This run uses the IHP SG13G2 PDK with a modified .lib file. The gates' delay, capacitance and power values were changed, so the results differ from those of the original IHP SG13G2. The other PDK files (.lef, .gds, wire RC) are unchanged.

==> src/rtl/gfx_pkg.sv <==
// Shared graphics definitions: screen geometry defaults, pending-write entry
// layout and the fill engine state encoding.
package gfx_pkg;

    localparam int SCREEN_WIDTH_DEFAULT  = 320;
    localparam int SCREEN_HEIGHT_DEFAULT = 240;

    typedef struct packed {
        logic [16:0] address;
        logic [7:0]  data;
    } pixel_write_t;

    typedef enum logic [0:0] {
        IDLE = 1'b0,
        FILL = 1'b1
    } fill_state_t;

    // Framebuffer address is row-major with a 512-column pitch.
    function automatic logic [16:0] pixel_address(input logic [7:0] y, input logic [8:0] x);
        return {y, x};
    endfunction

endpackage

==> src/rtl/fill_engine_stepper.sv <==
// Row-major raster walker over a latched rectangle; coordinates are kept widened
// so that right/bottom edges beyond the 9/8-bit address space never wrap.
import gfx_pkg::*;

module raster_stepper (
    input  logic       clock,
    input  logic       reset,
    input  logic       i_load,
    input  logic       i_step,
    input  logic [8:0] i_x0,
    input  logic [7:0] i_y0,
    input  logic [8:0] i_width,
    input  logic [7:0] i_height,
    output logic [9:0] o_cx,
    output logic [8:0] o_cy,
    output logic       o_last
);

    logic [9:0] r_cx;
    logic [8:0] r_cy;
    logic [9:0] r_x0;
    logic [9:0] r_x1;
    logic [8:0] r_y1;

    logic w_row_end;
    logic w_col_end;

    assign w_row_end = ((r_cx + 10'd1) == r_x1);
    assign w_col_end = ((r_cy + 9'd1) == r_y1);

    // Position and rectangle bounds: load on accept, advance one pixel per step.
    always_ff @(posedge clock) begin
        if (!reset) begin
            r_cx <= 10'd0;
            r_cy <= 9'd0;
            r_x0 <= 10'd0;
            r_x1 <= 10'd0;
            r_y1 <= 9'd0;
        end else if (i_load) begin
            r_x0 <= {1'b0, i_x0};
            r_x1 <= {1'b0, i_x0} + {1'b0, i_width};
            r_y1 <= {1'b0, i_y0} + {1'b0, i_height};
            r_cx <= {1'b0, i_x0};
            r_cy <= {1'b0, i_y0};
        end else if (i_step) begin
            if (w_row_end) begin
                r_cx <= r_x0;
                r_cy <= r_cy + 9'd1;
            end else begin
                r_cx <= r_cx + 10'd1;
            end
        end
    end

    assign o_cx   = r_cx;
    assign o_cy   = r_cy;
    assign o_last = w_row_end & w_col_end;

endmodule

==> src/rtl/fill_engine.sv <==
// Rectangle fill engine: accepts a fill command and pushes one clipped pixel
// write per cycle into the memory manager's pending-write FIFO.
import gfx_pkg::*;

module fill_engine #(
    parameter int SCREEN_WIDTH  = SCREEN_WIDTH_DEFAULT,
    parameter int SCREEN_HEIGHT = SCREEN_HEIGHT_DEFAULT
) (
    input  logic        clock,
    input  logic        reset,
    input  logic        cmdValid,
    output logic        cmdReady,
    input  logic [8:0]  cmdX,
    input  logic [7:0]  cmdY,
    input  logic [8:0]  cmdWidth,
    input  logic [7:0]  cmdHeight,
    input  logic [7:0]  cmdColor,
    output logic [24:0] pendingWriteQueueWriteBus,
    output logic        pendingWriteQueueWriteRequest,
    input  logic        pendingWriteQueueWriteFull,
    output logic        busy,
    output logic        fillDone
);

    fill_state_t r_state;
    fill_state_t w_next_state;
    logic        r_fill_done;
    logic        w_fill_done_next;
    logic [7:0]  r_color;

    logic [9:0]   w_cx;
    logic [8:0]   w_cy;
    logic         w_last;
    logic         w_busy;
    logic         w_ready;
    logic         w_accept;
    logic         w_empty_cmd;
    logic         w_in_bounds;
    logic         w_push;
    logic         w_step;
    pixel_write_t w_pixel;

    assign w_busy      = (r_state == FILL);
    assign w_ready     = reset & (r_state == IDLE);
    assign w_accept    = cmdValid & w_ready;
    assign w_empty_cmd = (cmdWidth == 9'd0) | (cmdHeight == 8'd0);
    assign w_in_bounds = (w_cx < 10'(SCREEN_WIDTH)) & (w_cy < 9'(SCREEN_HEIGHT));
    assign w_push      = reset & w_busy & w_in_bounds & ~pendingWriteQueueWriteFull;
    // Off-screen pixels are skipped regardless of FIFO backpressure.
    assign w_step      = w_busy & (~w_in_bounds | ~pendingWriteQueueWriteFull);

    raster_stepper u_stepper (
        .clock    (clock),
        .reset    (reset),
        .i_load   (w_accept),
        .i_step   (w_step),
        .i_x0     (cmdX),
        .i_y0     (cmdY),
        .i_width  (cmdWidth),
        .i_height (cmdHeight),
        .o_cx     (w_cx),
        .o_cy     (w_cy),
        .o_last   (w_last)
    );

    // Next-state and completion-pulse decode.
    always_comb begin
        w_next_state     = r_state;
        w_fill_done_next = 1'b0;
        case (r_state)
            IDLE: begin
                if (w_accept && !w_empty_cmd) begin
                    w_next_state = FILL;
                end else if (w_accept) begin
                    w_fill_done_next = 1'b1;
                end else begin
                    w_next_state = IDLE;
                end
            end
            FILL: begin
                if (w_step && w_last) begin
                    w_next_state     = IDLE;
                    w_fill_done_next = 1'b1;
                end else begin
                    w_next_state = FILL;
                end
            end
            default: begin
                w_next_state = IDLE;
            end
        endcase
    end

    // State, done pulse and latched fill colour.
    always_ff @(posedge clock) begin
        if (!reset) begin
            r_state     <= IDLE;
            r_fill_done <= 1'b0;
            r_color     <= 8'd0;
        end else begin
            r_state     <= w_next_state;
            r_fill_done <= w_fill_done_next;
            if (w_accept) begin
                r_color <= cmdColor;
            end
        end
    end

    // Current pixel entry; the bus is parked at zero when no command is active.
    always_comb begin
        w_pixel.address = pixel_address(w_cy[7:0], w_cx[8:0]);
        w_pixel.data    = r_color;
        if (w_busy) begin
            pendingWriteQueueWriteBus = w_pixel;
        end else begin
            pendingWriteQueueWriteBus = 25'd0;
        end
    end

    assign pendingWriteQueueWriteRequest = w_push;
    assign cmdReady                      = w_ready;
    assign busy                          = w_busy;
    assign fillDone                      = r_fill_done;

endmodule
==> config.mk <==
export PLATFORM = ihp-sg13g2
export DESIGN_NAME = fill_engine
export DESIGN_NICKNAME = d
export VERILOG_FILES = /design/src/rtl/gfx_pkg.sv /design/src/rtl/fill_engine_stepper.sv /design/src/rtl/fill_engine.sv
export SDC_FILE = /design/constraint.sdc
export NUM_CORES = 1
export LEC_CHECK = 0
export ABC_AREA = 1
export BUFFER_PORTS_ARGS = -buffer_cell sg13g2_buf_2
export CAP_MARGIN = 0
export CORE_MARGIN = 20
export CORE_UTILIZATION = 52
export CTS_CLUSTER_SIZE = 7
export DETAILED_ROUTE_END_ITERATION = 12
export GPL_ROUTABILITY_DRIVEN = 0
export LIB_FILES = /design/modified/sg13g2_stdcell_typ_1p20V_25C.lib
export PLACE_DENSITY = 0.8
export SLEW_MARGIN = 10
export SYNTH_ARGS = -nofsm -noshare
export SYNTH_HDL_FRONTEND = slang
export SYNTH_SLANG_ARGS = --single-unit
==> constraint.sdc <==
create_clock -name clock -period 1.15 [get_ports clock]
set_clock_uncertainty 0.15 [all_clocks]
set_input_delay 0.0575 -clock clock [delete_from_list [all_inputs] [get_ports clock]]
set_output_delay 0.0575 -clock clock [all_outputs]
set_load 0.01 [all_outputs]
==> ihp-sg13g2_excerpts/config.mk <==
# From ihp-sg13g2/config.mk (excerpt)
# The design's config.mk overrides what is set with ?=.
export DONT_USE_CELLS += \
sg13g2_lgcp_1 \
sg13g2_sighold \
sg13g2_slgcp_1 \
sg13g2_dfrbp_2
export IO_PLACER_V ?= Metal2
export IO_PLACER_H ?= Metal3
export MIN_ROUTING_LAYER    ?= Metal2
export MAX_ROUTING_LAYER    ?= Metal5
==> ihp-sg13g2_excerpts/tech.lef <==
# From ihp-sg13g2/lef/sg13g2_tech.lef (excerpt)
LAYER Metal1
  TYPE ROUTING ;
  DIRECTION HORIZONTAL ;
  PITCH 0.42 ;
  WIDTH 0.16 ;
END Metal1
LAYER Metal2
  TYPE ROUTING ;
  DIRECTION VERTICAL ;
  PITCH 0.48 ;
  WIDTH 0.20 ;
END Metal2
LAYER Metal3
  TYPE ROUTING ;
  DIRECTION HORIZONTAL ;
  PITCH 0.42 ;
  WIDTH 0.20 ;
END Metal3
LAYER Metal4
  TYPE ROUTING ;
  DIRECTION VERTICAL ;
  PITCH 0.48 ;
  WIDTH 0.20 ;
END Metal4
LAYER Metal5
  TYPE ROUTING ;
  DIRECTION HORIZONTAL ;
  PITCH 0.42 ;
  WIDTH 0.20 ;
END Metal5
# From ihp-sg13g2/lef/sg13g2_stdcell.lef (excerpt)
SITE CoreSite
  CLASS CORE ;
  SIZE 0.48 BY 3.78 ;
END CoreSite
==> ihp-sg13g2_excerpts/setRC.tcl <==
# From ihp-sg13g2/setRC.tcl (excerpt)
# Resistance in kohm and capacitance in pF, per um of wire. Final timing uses extracted values instead.
set_layer_rc -layer Metal2 -resistance 2.53519E-03 -capacitance 1.69121E-04
set_layer_rc -layer Metal3 -resistance 1.54329E-03 -capacitance 1.82832E-04
set_layer_rc -layer Metal4 -resistance 6.31424E-04 -capacitance 1.66454E-04
set_layer_rc -layer Metal5 -resistance 6.84051E-04 -capacitance 8.57431E-05
set_wire_rc -signal -resistance 2.07259E-03 -capacitance 1.73072E-04
set_wire_rc -clock -resistance 2.48603E-03 -capacitance 1.44812E-04
==> ihp-sg13g2_excerpts/modified/cells.lib <==
/* modified .lib (not the original values) */
/* An excerpt, not the whole library; the values are the modified ones that the flow read. Cells:
   for some kinds of gate, the type with the most instances after synthesis. Some cells of the worst
   setup path after synthesis are included. Delay tables are given for some arcs of that path, cut
   to the rows and columns near its slews and loads. Of an arc's conditions, only those that set its
   delay on the path are kept. Further tables are examples, with their first few index points only.
   Everything else is left out. */
/* /design/modified/sg13g2_stdcell_typ_1p20V_25C.lib (modified) */
library (sg13g2_stdcell_typ_1p20V_25C) {
  delay_model : table_lookup;
  capacitive_load_unit (1,pf);
  leakage_power_unit : "1pW";
  time_unit : "1ns";
  voltage_unit : "1V";
  nom_voltage : 1.2;
  power_lut_template (POWER_7x7ds1) {
    variable_1 : input_transition_time;
    variable_2 : total_output_net_capacitance;
  }
  lu_table_template (TIMING_DELAY_7x7ds1) {
    variable_1 : input_net_transition;
    variable_2 : total_output_net_capacitance;
  }
  power_lut_template (passive_POWER_7x1ds1) {
    variable_1 : input_transition_time;
  }
  cell (sg13g2_a21o_1) {
    area : 12.7008;
    cell_leakage_power : 411.57;
    pin (X) {
      direction : "output";
      function : "((A1*A2)+B1)";
      timing () {
        related_pin : "A1";
        timing_sense : positive_unate;
        timing_type : combinational;
        cell_rise (TIMING_DELAY_7x7ds1) {
          index_1 ("0.0186, 0.0966");
          index_2 ("0.001, 0.0234");
          values ( \
            "0.0751149, 0.140858", \
            "0.108478, 0.174337" \
          );
        }
      }
    }
    pin (A1) {
      direction : "input";
      capacitance : 0.00383179;
    }
    pin (A2) {
      direction : "input";
      capacitance : 0.00395835;
    }
    pin (B1) {
      direction : "input";
      capacitance : 0.0037106;
    }
  }
  cell (sg13g2_and3_1) {
    area : 12.7008;
    cell_leakage_power : 237.592;
    pin (X) {
      direction : "output";
      function : "(A*B*C)";
      timing () {
        related_pin : "A";
        timing_sense : positive_unate;
        timing_type : combinational;
        cell_rise (TIMING_DELAY_7x7ds1) {
          index_1 ("0.0186, 0.0966");
          index_2 ("0.001, 0.0234");
          values ( \
            "0.0665263, 0.122476", \
            "0.090058, 0.146385" \
          );
        }
      }
    }
    pin (A) {
      direction : "input";
      capacitance : 0.00309358;
    }
    pin (B) {
      direction : "input";
      capacitance : 0.00306758;
    }
    pin (C) {
      direction : "input";
      capacitance : 0.00307743;
    }
  }
  cell (sg13g2_buf_1) {
    area : 7.2576;
    cell_leakage_power : 219.531;
    pin (X) {
      direction : "output";
      function : "A";
    }
    pin (A) {
      direction : "input";
      capacitance : 0.00271607;
    }
  }
  cell (sg13g2_buf_8) {
    area : 23.5872;
    pin (X) {
      direction : "output";
      function : "A";
      timing () {
        related_pin : "A";
        timing_sense : positive_unate;
        timing_type : combinational;
        cell_rise (TIMING_DELAY_7x7ds1) {
          index_1 ("0.0186, 0.0966");
          index_2 ("0.001, 0.1872");
          values ( \
            "0.0318461, 0.0733653", \
            "0.0533967, 0.0955861" \
          );
        }
      }
    }
    pin (A) {
      direction : "input";
      capacitance : 0.0102789;
    }
  }
  cell (sg13g2_dfrbpq_1) {
    area : 48.9888;
    cell_leakage_power : 1021.03;
    pin (Q) {
      direction : "output";
      function : "IQ";
      timing () {
        related_pin : "CLK";
        timing_sense : non_unate;
        timing_type : rising_edge;
        cell_rise (TIMING_DELAY_7x7ds1) {
          index_1 ("0.0186, 0.0966");
          index_2 ("0.001, 0.0234");
          values ( \
            "0.154749, 0.21934", \
            "0.191944, 0.257105" \
          );
        }
      }
    }
    pin (CLK) {
      direction : "input";
      capacitance : 0.00315744;
      internal_power () {
        rise_power (passive_POWER_7x1ds1) {
          index_1 ("0.0186, 0.0966, 0.174");
          values ( \
            "0.0119305, 0.0115133, 0.0115419" \
          );
        }
      }
    }
    pin (D) {
      direction : "input";
      capacitance : 0.00161837;
    }
    pin (RESET_B) {
      direction : "input";
      capacitance : 0.00579879;
    }
    ff (IQ,IQN) {
      clear : "RESET_B'";
      clocked_on : "CLK";
      next_state : "D";
    }
  }
  cell (sg13g2_inv_1) {
    area : 5.4432;
    cell_leakage_power : 111.516;
    pin (Y) {
      direction : "output";
      function : "!(A)";
      internal_power () {
        related_pin : "A";
        rise_power (POWER_7x7ds1) {
          index_1 ("0.0186, 0.0966, 0.174");
          index_2 ("0.001, 0.0234");
          values ( \
            "0.00112359, 0.00144487", \
            "0.00112326, 0.00126603", \
            "0.00125904, 0.00122481" \
          );
        }
      }
    }
    pin (A) {
      direction : "input";
      capacitance : 0.00381371;
    }
  }
  cell (sg13g2_inv_2) {
    area : 7.2576;
    pin (Y) {
      direction : "output";
      function : "!(A)";
      timing () {
        related_pin : "A";
        timing_sense : negative_unate;
        timing_type : combinational;
        cell_rise (TIMING_DELAY_7x7ds1) {
          index_1 ("0.0966, 0.174, 0.3294");
          index_2 ("0.001, 0.0468");
          values ( \
            "0.0198615, 0.0747624", \
            "0.0243826, 0.0944619", \
            "0.0297798, 0.125131" \
          );
        }
      }
    }
    pin (A) {
      direction : "input";
      capacitance : 0.00754759;
    }
  }
  cell (sg13g2_mux2_1) {
    area : 18.144;
    cell_leakage_power : 374.435;
    pin (X) {
      direction : "output";
      function : "(!S*A0)+(S*A1)";
      timing () {
        related_pin : "A0";
        timing_sense : positive_unate;
        timing_type : combinational;
        cell_rise (TIMING_DELAY_7x7ds1) {
          index_1 ("0.0186, 0.0966, 0.174");
          index_2 ("0.001, 0.0234, 0.039");
          values ( \
            "0.0575442, 0.108982, 0.141314", \
            "0.0834113, 0.135091, 0.167494", \
            "0.101014, 0.153344, 0.185851" \
          );
        }
      }
    }
    pin (A0) {
      direction : "input";
      capacitance : 0.0040318;
    }
    pin (A1) {
      direction : "input";
      capacitance : 0.00418268;
    }
    pin (S) {
      direction : "input";
      capacitance : 0.00732295;
    }
  }
  cell (sg13g2_nand2_1) {
    area : 7.2576;
    cell_leakage_power : 134.868;
    pin (Y) {
      direction : "output";
      function : "!(A*B)";
      internal_power () {
        related_pin : "B";
        rise_power (POWER_7x7ds1) {
          index_1 ("0.0186, 0.0966, 0.174");
          index_2 ("0.001, 0.0234");
          values ( \
            "0.00191815, 0.00206323", \
            "0.00176814, 0.00192937", \
            "0.00188254, 0.00186873" \
          );
        }
      }
    }
    pin (A) {
      direction : "input";
      capacitance : 0.00317452;
    }
    pin (B) {
      direction : "input";
      capacitance : 0.00327593;
    }
  }
  cell (sg13g2_nand4_1) {
    area : 10.8864;
    pin (Y) {
      direction : "output";
      function : "!(A*B*C*D)";
      timing () {
        related_pin : "B";
        timing_sense : negative_unate;
        timing_type : combinational;
        cell_fall (TIMING_DELAY_7x7ds1) {
          index_1 ("0.0186, 0.0966, 0.174");
          index_2 ("0.001, 0.0234");
          values ( \
            "0.039885, 0.139551", \
            "0.0543785, 0.157486", \
            "0.0647002, 0.174493" \
          );
        }
      }
    }
    pin (A) {
      direction : "input";
      capacitance : 0.00315813;
    }
    pin (B) {
      direction : "input";
      capacitance : 0.00331137;
    }
    pin (C) {
      direction : "input";
      capacitance : 0.00333198;
    }
    pin (D) {
      direction : "input";
      capacitance : 0.00329927;
    }
  }
  cell (sg13g2_nor2_1) {
    area : 7.2576;
    cell_leakage_power : 225.552;
    pin (Y) {
      direction : "output";
      function : "!(A+B)";
    }
    pin (A) {
      direction : "input";
      capacitance : 0.00334475;
    }
    pin (B) {
      direction : "input";
      capacitance : 0.00321097;
    }
  }
  cell (sg13g2_nor2_2) {
    area : 10.8864;
    pin (Y) {
      direction : "output";
      function : "!(A+B)";
      timing () {
        related_pin : "B";
        timing_sense : negative_unate;
        timing_type : combinational;
        cell_rise (TIMING_DELAY_7x7ds1) {
          index_1 ("0.0186, 0.0966, 0.174");
          index_2 ("0.001, 0.0234");
          values ( \
            "0.0211214, 0.0675357", \
            "0.0350777, 0.0906046", \
            "0.0422593, 0.109897" \
          );
        }
      }
    }
    pin (A) {
      direction : "input";
      capacitance : 0.00638365;
    }
    pin (B) {
      direction : "input";
      capacitance : 0.00616475;
    }
  }
  cell (sg13g2_o21ai_1) {
    area : 9.072;
    cell_leakage_power : 346.994;
    pin (Y) {
      direction : "output";
      function : "!((A1+A2)*B1)";
      timing () {
        related_pin : "A1";
        timing_sense : negative_unate;
        timing_type : combinational;
        cell_rise (TIMING_DELAY_7x7ds1) {
          index_1 ("0.0186, 0.0966, 0.174");
          index_2 ("0.001, 0.0234, 0.039");
          values ( \
            "0.0701836, 0.234808, 0.347533", \
            "0.100116, 0.268834, 0.381856", \
            "0.119578, 0.297953, 0.411389" \
          );
        }
      }
    }
    pin (A1) {
      direction : "input";
      capacitance : 0.00445045;
    }
    pin (A2) {
      direction : "input";
      capacitance : 0.00440959;
    }
    pin (B1) {
      direction : "input";
      capacitance : 0.00423671;
    }
  }
  cell (sg13g2_or2_1) {
    area : 9.072;
    cell_leakage_power : 179.236;
    pin (X) {
      direction : "output";
      function : "(A+B)";
      timing () {
        related_pin : "A";
        timing_sense : positive_unate;
        timing_type : combinational;
        cell_rise (TIMING_DELAY_7x7ds1) {
          index_1 ("0.0186, 0.0966, 0.174");
          index_2 ("0.001, 0.0234");
          values ( \
            "0.040584, 0.0880855", \
            "0.0673419, 0.11522", \
            "0.0845978, 0.133102" \
          );
        }
      }
    }
    pin (A) {
      direction : "input";
      capacitance : 0.00251812;
    }
    pin (B) {
      direction : "input";
      capacitance : 0.00234306;
    }
  }
  cell (sg13g2_tiehi) {
    area : 7.2576;
    cell_leakage_power : 148.069;
    pin (L_HI) {
      direction : "output";
      function : "1";
    }
  }
  cell (sg13g2_xnor2_1) {
    area : 14.5152;
    cell_leakage_power : 424.592;
    pin (Y) {
      direction : "output";
      function : "!(A^B)";
      timing () {
        related_pin : "B";
        timing_sense : positive_unate;
        timing_type : combinational;
        when : "A";
        cell_rise (TIMING_DELAY_7x7ds1) {
          index_1 ("0.0186, 0.0966");
          index_2 ("0.001, 0.0234");
          values ( \
            "0.038801, 0.0768907", \
            "0.0571887, 0.0961373" \
          );
        }
      }
      timing () {
        related_pin : "B";
        timing_sense : non_unate;
        timing_type : combinational;
        cell_rise (TIMING_DELAY_7x7ds1) {
          index_1 ("0.0186, 0.0966");
          index_2 ("0.001, 0.0234, 0.039");
          values ( \
            "0.0268698, 0.10272, 0.154033", \
            "0.0430003, 0.123247, 0.174726" \
          );
        }
      }
    }
    pin (A) {
      direction : "input";
      capacitance : 0.00601532;
    }
    pin (B) {
      direction : "input";
      capacitance : 0.00544449;
    }
  }
}
The following results are with the modified .lib, not the original.
Word-level counts from Yosys, hierarchy flattened
Index checks and enable logic that the tools add are counted.
Widths: inputs -> output; s select.
{"block": "word_totals", "ff_bits": 57, "in_bits": 46, "elab_cells": 56}
{"block": "classes", "addsub": 4, "n_lt_le_gt_ge": 2, "eq_ne": 2, "mux": 14, "n_bitwise": 14, "n_reduce_logical": 10}
{"operator": "$mux 25", "count": 1}
{"operator": "$mux 8", "count": 3}
{"operator": "$mux 9", "count": 2}
{"operator": "$add 10x1->10 const B", "count": 1}
{"operator": "$add 9x9->10", "count": 1}
{"operator": "$eq 10x10->1", "count": 1}
{"operator": "$lt 10x9->1 const B", "count": 1}
{"operator": "$mux 10", "count": 1}
{"operator": "$add 8x8->9", "count": 1}
{"operator": "$add 9x1->9 const B", "count": 1}
{"operator": "$eq 9x9->1", "count": 1}
{"operator": "$logic_not 9->1", "count": 1}
{"operator": "$lt 9x8->1 const B", "count": 1}
{"operator": "$and 1x1->1", "count": 8}
{"operator": "$logic_not 8->1", "count": 1}
{"operator": "$mux 1", "count": 5}
{"operator": "$not 1->1", "count": 4}
{"operator": "$pmux 1 s2", "count": 2}
{"operator": "$reduce_and 2->1", "count": 2}
{"operator": "$reduce_bool 2->1", "count": 2}
{"operator": "$logic_and 1x1->1", "count": 2}
{"operator": "$or 1x1->1", "count": 2}
{"operator": "$reduce_or 2->1", "count": 1}
{"operator": "$logic_not 1->1", "count": 1}

Logic depth before layout (Yosys ltp)
{"block": "logic_depth", "ltp_word": 8, "depth_mapped": 20}

By module
A second synthesis with hierarchy kept.
{"block": "unflattened", "cells_unflattened": 623, "area_unflattened_um2": 7350.1}
{"module": "raster_stepper", "instances": 1, "cells_per_inst": 491, "area_per_inst_um2": 5985.7, "seq_area_each_um2": 2302.5}
{"module": "fill_engine", "instances": 1, "cells_per_inst": 132, "area_per_inst_um2": 1364.4, "seq_area_each_um2": 489.9}

Least setup slack after synthesis
Ideal clock, no wire load.
{"block": "synth_timing", "path_type": "reg-to-reg", "from": "register u_stepper.r_cx[1], in the netlist u_stepper.o_cx[1]", "to": "register r_state, in the netlist busy", "setup_time_ps": 113, "arrival_time_ps": 953, "slack_ps": -66, "path_stages_with_launch": 14, "path_buffers": 1, "period_less_slack_ps": 1216, "cell_sequence": "dfrbpq_1 > nand4_1 > nor2_2 > nand2_2 > nor2_2 > nand3_1 > xnor2_1 > xnor2_1 > nand4_1 > inv_2 > buf_8 > nand3b_1 > nand2b_2 > nand2_2"}
{"block": "synth_between", "elab_chain_len": 8, "elab_cells_between_ends": 11, "classes_between": "add/sub: 1; order compare: 1; eq/ne: 1; mux: 2; bitwise: 5; reduce/logical: 1"}
{"element": "start: declaration", "line": "fill_engine_stepper.sv:19", "rtl": "logic [9:0] r_cx;"}
{"element": "start signal: assignment", "line": "fill_engine_stepper.sv:43", "rtl": "r_cx <= {1'b0, i_x0};"}
{"element": "start signal: assignment", "line": "fill_engine_stepper.sv:47", "rtl": "r_cx <= r_x0;"}
{"element": "start signal: assignment", "line": "fill_engine_stepper.sv:50", "rtl": "r_cx <= r_cx + 10'd1;"}
{"element": "parallel branches: the longest is 5 deep, another holds $add 10x1->10"}
{"element": "$logic_and 1x1->1 *", "line": "fill_engine.sv:81", "rtl": "if (w_step && w_last) begin"}
{"element": "$mux 1 *", "line": "fill_engine.sv:81"}
{"element": "$pmux 1 s2 *", "line": "fill_engine.sv:70", "rtl": "case (r_state)"}
{"element": "end signal: assignment", "line": "fill_engine.sv:101", "rtl": "r_state <= w_next_state;"}
{"element": "end: declaration", "line": "fill_engine.sv:25", "rtl": "fill_state_t r_state;"}
Every way passes the cells marked *.
A chain may end at the register's enable or synchronous reset.

Final worst setup path
{"block": "layout_timing", "from": "register u_stepper.r_cx[3], in the netlist u_stepper.o_cx[3]", "to": "register u_stepper.r_cy[5], in the netlist u_stepper.o_cy[5]"}
{"block": "layout_between", "elab_chain_len": 7, "elab_cells_between_ends": 10, "classes_between": "add/sub: 1; order compare: 1; eq/ne: 1; bitwise: 4; reduce/logical: 3"}
{"element": "$lt 10x9->1", "line": "fill_engine.sv:47", "rtl": "assign w_in_bounds = (w_cx < 10'(SCREEN_WIDTH)) & (w_cy < 9'(SCREEN_HEIGHT));"}
{"element": "$and 1x1->1", "line": "fill_engine.sv:47"}
{"element": "$not 1->1", "line": "fill_engine.sv:50", "rtl": "assign w_step = w_busy & (~w_in_bounds | ~pendingWriteQueueWriteFull);"}
{"element": "$or 1x1->1", "line": "fill_engine.sv:50"}
{"element": "$and 1x1->1", "line": "fill_engine.sv:50"}
{"element": "$reduce_bool 2->1 (no line)"}
{"element": "$reduce_and 2->1 (no line) *"}
{"element": "end signal: assignment", "line": "fill_engine_stepper.sv:44", "rtl": "r_cy <= {1'b0, i_y0};"}
{"element": "end signal: assignment", "line": "fill_engine_stepper.sv:48", "rtl": "r_cy <= r_cy + 9'd1;"}
{"element": "end: declaration", "line": "fill_engine_stepper.sv:20", "rtl": "logic [8:0] r_cy;"}
Mark *: on every way between the ends. The rest lies on a longest branch, timed or not.

The excerpt's cells in the synthesized netlist
{"cell": "nand2_1", "count": 168, "area_um2": 1219.3}
{"cell": "inv_1", "count": 105, "area_um2": 571.5}
{"cell": "dfrbpq_1", "count": 57, "area_um2": 2792.4}
{"cell": "o21ai_1", "count": 48, "area_um2": 435.5}
{"cell": "xnor2_1", "count": 24, "area_um2": 348.4}
{"cell": "buf_1", "count": 18, "area_um2": 130.6}
{"cell": "or2_1", "count": 12, "area_um2": 108.9}
{"cell": "nor2_1", "count": 12, "area_um2": 87.1}
{"cell": "nand4_1", "count": 5, "area_um2": 54.4}
{"cell": "buf_8", "count": 2, "area_um2": 47.2}
{"cell": "and3_1", "count": 2, "area_um2": 25.4}
{"cell": "nor2_2", "count": 2, "area_um2": 21.8}
{"cell": "mux2_1", "count": 1, "area_um2": 18.1}
{"cell": "a21o_1", "count": 1, "area_um2": 12.7}
{"cell": "inv_2", "count": 1, "area_um2": 7.3}
{"cell": "tiehi", "count": 1, "area_um2": 7.3}
{"cell": "other types (12)", "count": 113, "area_um2": 1221.1}
{"cell": "total", "count": 572, "area_um2": 7108.8}

Slew, load and delay along the worst setup path after synthesis
Ideal clock, no wire load.
{"block": "synth_path_start", "path_type": "reg-to-reg", "launch_clk_at_ns": 0.0000}
{"cell": "dfrbpq_1", "pins": "CLK to Q", "edge_in_out": "rise to rise", "input_slew_ns": 0.0000, "output_load_pF": 0.0228, "arc_delay_ns": 0.2087}
{"cell": "nand4_1", "pins": "B to Y", "edge_in_out": "rise to fall", "input_slew_ns": 0.0999, "output_load_pF": 0.0146, "arc_delay_ns": 0.1174}
{"cell": "nor2_2", "pins": "B to Y", "edge_in_out": "fall to rise", "input_slew_ns": 0.1096, "output_load_pF": 0.0149, "arc_delay_ns": 0.0721}
{"cell": "nand2_2", "pins": "A to Y", "edge_in_out": "rise to fall", "input_slew_ns": 0.0624, "output_load_pF": 0.0091, "arc_delay_ns": 0.0333}
{"cell": "nor2_2", "pins": "B to Y", "edge_in_out": "fall to rise", "input_slew_ns": 0.0266, "output_load_pF": 0.0119, "arc_delay_ns": 0.0456}
{"cell": "nand3_1", "pins": "A to Y", "edge_in_out": "rise to fall", "input_slew_ns": 0.0461, "output_load_pF": 0.0114, "arc_delay_ns": 0.0663}
{"cell": "xnor2_1", "pins": "B to Y", "edge_in_out": "fall to rise", "input_slew_ns": 0.0670, "output_load_pF": 0.0089, "arc_delay_ns": 0.0645}
{"cell": "xnor2_1", "pins": "B to Y", "edge_in_out": "rise to rise", "input_slew_ns": 0.0618, "output_load_pF": 0.0064, "arc_delay_ns": 0.0583}
{"cell": "nand4_1", "pins": "A to Y", "edge_in_out": "rise to fall", "input_slew_ns": 0.0504, "output_load_pF": 0.0177, "arc_delay_ns": 0.1140}
{"cell": "inv_2", "pins": "A to Y", "edge_in_out": "fall to rise", "input_slew_ns": 0.1266, "output_load_pF": 0.0137, "arc_delay_ns": 0.0384}
{"cell": "buf_8", "pins": "A to X", "edge_in_out": "rise to rise", "input_slew_ns": 0.0314, "output_load_pF": 0.0600, "arc_delay_ns": 0.0486}
{"cell": "nand3b_1", "pins": "B to Y", "edge_in_out": "rise to fall", "input_slew_ns": 0.0247, "output_load_pF": 0.0061, "arc_delay_ns": 0.0499}
{"cell": "nand2b_2", "pins": "B to Y", "edge_in_out": "fall to rise", "input_slew_ns": 0.0440, "output_load_pF": 0.0062, "arc_delay_ns": 0.0195}
{"cell": "nand2_2", "pins": "A to Y", "edge_in_out": "rise to fall", "input_slew_ns": 0.0174, "output_load_pF": 0.0016, "arc_delay_ns": 0.0161}
{"block": "synth_path_end", "arrival_time_ns": 0.9526, "t_required_ns": 0.8867, "slack_ns": -0.0659}

The following results are with the modified .lib, not the original.
==> metrics.md <==
| Metric | Value |
|---|---|
| HPWL Detailed | 12470 microns |
| IO Count | 75 |
| Worst Setup End Kind | flip-flop |
| Power Total | approximately 5.9 mW |
| CTS root buf | buf_4 |
| N_taps | 0 |
| Worst setup margin | -136.7 ps |
| Combinational Power Share | 17.1% |
| Start point of the critical path | u_stepper.o_cx[3] |
| CTS sink cnt | between 50 and 60 |
| Max-slew violations | 0 |
| LEAKAGE | 594.2 nW |
| First-pass GRT wire length | 28200 microns |
| Worst path arrival time | about 1200 ps |
| Cell-internal power | between 4 and 5 mW |
| Net Sw Frac | a little over a fifth |
| Worst-skew pair later-pin latency | 190 ps |
| Sw Pwr | 1.297 mW |
| Post-synth top area share | between 30% and 40% |
| # setup viols final | 21 |
| Synth area leader | dfrbpq_1 |
| Maximum clock frequency | slightly below 0.8 GHz |
| Reg2reg end | u_stepper.o_cy[5] |
| Failing checks | fanout limit, setup timing |
| Via count | roughly 4500 |
| Max-cap violation count | 0 |
| Core area | about 13000 sq um |
| Unrepaired setup endpoints after global routing | yes |
| FILL cells | ~570 |
| Vias in the first global route | ~4300 |
| Num rows | 30 |
| Period utilization | 111.9% |
| N_diodes | 0 |
| CP Launch Type | flip-flop |
| Final Hold Vio Count | 0 |
| Final wirelength | between 15000 and 20000 microns |
| Netlist cell types | 28 |
| Overflow left after global routing | 0 |
| Global Route Usage Sum | 10.17% |
| Die height | roughly 160 microns |
| Kind of critical path | reg -> reg |
| CTS buffer count | 17 |
| Layout area overhead | 44.64% |
| Synthesized flop and latch total | 57 |
| Die X | 156.9 microns |
| Power Density | roughly 570 nW/um^2 |
| Synthesized area | 7109 sq um |
| Area of the multi-input gates | roughly 3600 sq um |
| Period minus WS final | around 1300 ps |
| Worst reg2reg setup slack | -140 ps |
| Mapped Avg Cell Area | 12.43 sq um |
| Clock power share | 28.8% |
| I/O Buffers | 74 |
| Number of DRC markers in iteration 0 | between 300 and 400 |
| Final TNS setup | -2502 ps |
| Clk pin slew, worst setup/hold paths | 20 ps |
| TritonCTS clock tree | built |
| CP max FO | 8 |
| Layout net count | slightly below 900 |
| Max-fanout violation count | 1 |
| Hold Path Class | in -> reg |
| Antenna violations before repair | 0 |
| Largest net degree at the start of global routing | 17 |
| WP data required | ~1100 ps |
| H-tree depth | 4 |
| Relative slew slack | about 93% |
| Starting density of the core | 53.74% |
| DRC Markers | 0 |
| Setup crit end | u_stepper.o_cy[5] |
| Post-route ant nets | 0 |
| Synth top area cells | dfrbpq_1 39%, nand2_1 17%, inv_1 8.0% |
| Status | complete, but fails checks |
| Synth warn | 1 |
| Flop pwr share | 54.1% |
| DRT Pass-1 Iters | 4 |
| Prevailing post-synth register cell | dfrbpq_1 |
| Register area | around 2800 sq um |
| Peak VDD IR | about 18000 uV |
| Worst-margin pin slew | 173.6 ps |
| Die ar. | 24620 sq um |
| Synth Instances | between 500 and 600 |
| Share of cells above drive strength 1 | about a fifth |
| Wirelength per Cell | about 22 microns |
| Clock Path Buffers | 2 |
| DR vias/cell | ~5.3 |
| Reg2reg path depth | 16 |
| Post-synthesis sequential area ratio | 39.28% |
| Worst r2r src | u_stepper.o_cx[3] |
-- worst min path at each step --
| stage | start | endpoint | depth (start not counted) |
|---|---|---|---|
| after floorplan | pendingWriteQueueWriteFull | pendingWriteQueueWriteRequest | 1 |
| after global placement | reset | u_stepper.o_cx[0] | 3 |
| after detailed placement | reset | u_stepper.o_cx[0] | 3 |
| after CTS | reset | u_stepper.o_cx[0] | 4 |
| after global routing | reset | u_stepper.r_y1[0] | 4 |
| final | reset | u_stepper.r_y1[0] | 4 |
-- area by class of cell --
class | instances | area share (%)
Multi-Input combinational cell | 387 | 35.26
Sequential cell | 57 | 27.17
Timing Repair Buffer | 214 | 23.47
Inverter | 106 | 5.647
Clock buffer | 24 | 4.429
Tie cell | 57 | 4.023
-- logic make-up after synthesis --
kind of cell / after synthesis / share of synthesized area, %
buffers and inverters: 127 / 10.85
XOR/XNOR: 42 / 8.576
flip-flops: 57 / 39.28
AND/OR/NAND/NOR: 294 / 34.51
AO/OA/AOI/OAI: 50 / 6.432
multiplexers: 1 / 0.2552
other: 1 / 0.1021
-- through the flow --
step	std cells	util [%]	setup slack (ps)	cell area (sq um)	hold WS, ps
detailed placement	742	64.28	-77.55	8502	34.54
global placement	742	64.28	-10.32	8502	37.21
finish	845	77.74	-136.7	10280	62.17
floorplan	628	-	-60.58	7515	-8.275
CTS	841	76.86	-35.59	10170	45.31
global route	845	77.74	-222.7	10280	54.79
-- cells in the final DEF (no fill, tap or decap) --
cell type and count:
xor2_1 18, nor3_2 1, nand2_1 149, nor3_1 3
nor2_1 9, dfrbpq_1 56, buf_2 93, nor2b_2 2
buf_1 54, nand4_1 5, nor2_2 5, nand2b_1 9
nor2b_1 4, mux2_1 1, a21oi_1 1, nand2_2 32
nand3b_1 13, nor4_1 5, dfrbpq_2 1, o21ai_1 48
a21o_1 1, xnor2_1 24, buf_4 3, inv_2 2
or2_1 12, buf_8 21, and3_1 2, nand2b_2 1
dlygate4sd3_1 67, nand3_1 42, inv_1 104, tiehi 57
-- worst max-delay path: stages, from the launching register on --
cell	delay, ps
dfrbpq_1	180
nand4_1	110
nor2_2	70
buf_1	50
buf_2	40
xnor2_1	60
xnor2_1	60
nand3_1	60
nor2_2	60
nand4_1	80
buf_2	70
buf_8	50
nand2_2	50
nand2_2	30
nand2_1	20
nand2_1	20
inv_1	10
-- cell usage after synthesis (5+ instances only) --
cell type and instances:
nand4_1 5, nand3_1 42, nor2_1 12, dfrbpq_1 57
xnor2_1 24, o21ai_1 48, nand2_1 168, nor2b_1 6
nand2_2 13, or2_1 12, nor4_1 5, nand3b_1 13
nand2b_1 9, buf_1 18, inv_1 105, xor2_1 18
-- metal layers --
metal   track usage [%]  routed length (microns)  vias up  share of wire [%]
Metal5                0                       14        -              0.076
Metal4           0.4717                     1675        4                9.1
Metal3            12.91                     6549      226                 36
Metal2            29.38                    10190     1967                 55
Metal1                -                        -     2280                  -
-- flip-flops by register name, summed over array words and instances (netlist names) --
signal and count:
u_stepper.o_cx 10, u_stepper.r_x1 10, u_stepper.o_cy 9, u_stepper.r_x0 9
u_stepper.r_y1 9, r_color 8, busy 1, fillDone 1
-- power by group through the flow --
stage | sequential [mW] | clock [mW] | combinational (mW)
after detailed placement | 3.21 | 0 | 0.796
after global routing | 3.20 | 1.82 | 1.10
final | 3.19 | 1.70 | 1.01
after CTS | 3.19 | 1.71 | 0.945
after floorplan | 3.19 | 0 | 0.533
after global placement | 3.20 | 0 | 0.766
-- what timing repair did --
item / in CTS / in global routing
endpoints found under the hold margin: 57 / 0
resized for setup: 7 / 25
endpoints found under the setup margin: 20 / 29
gates cloned: 0 / 0
hold buffers: 68 / 0
pin swaps: 7 / 11
setup buffers: 7 / 5
Note: power is estimated with default switching activity, not from simulation.
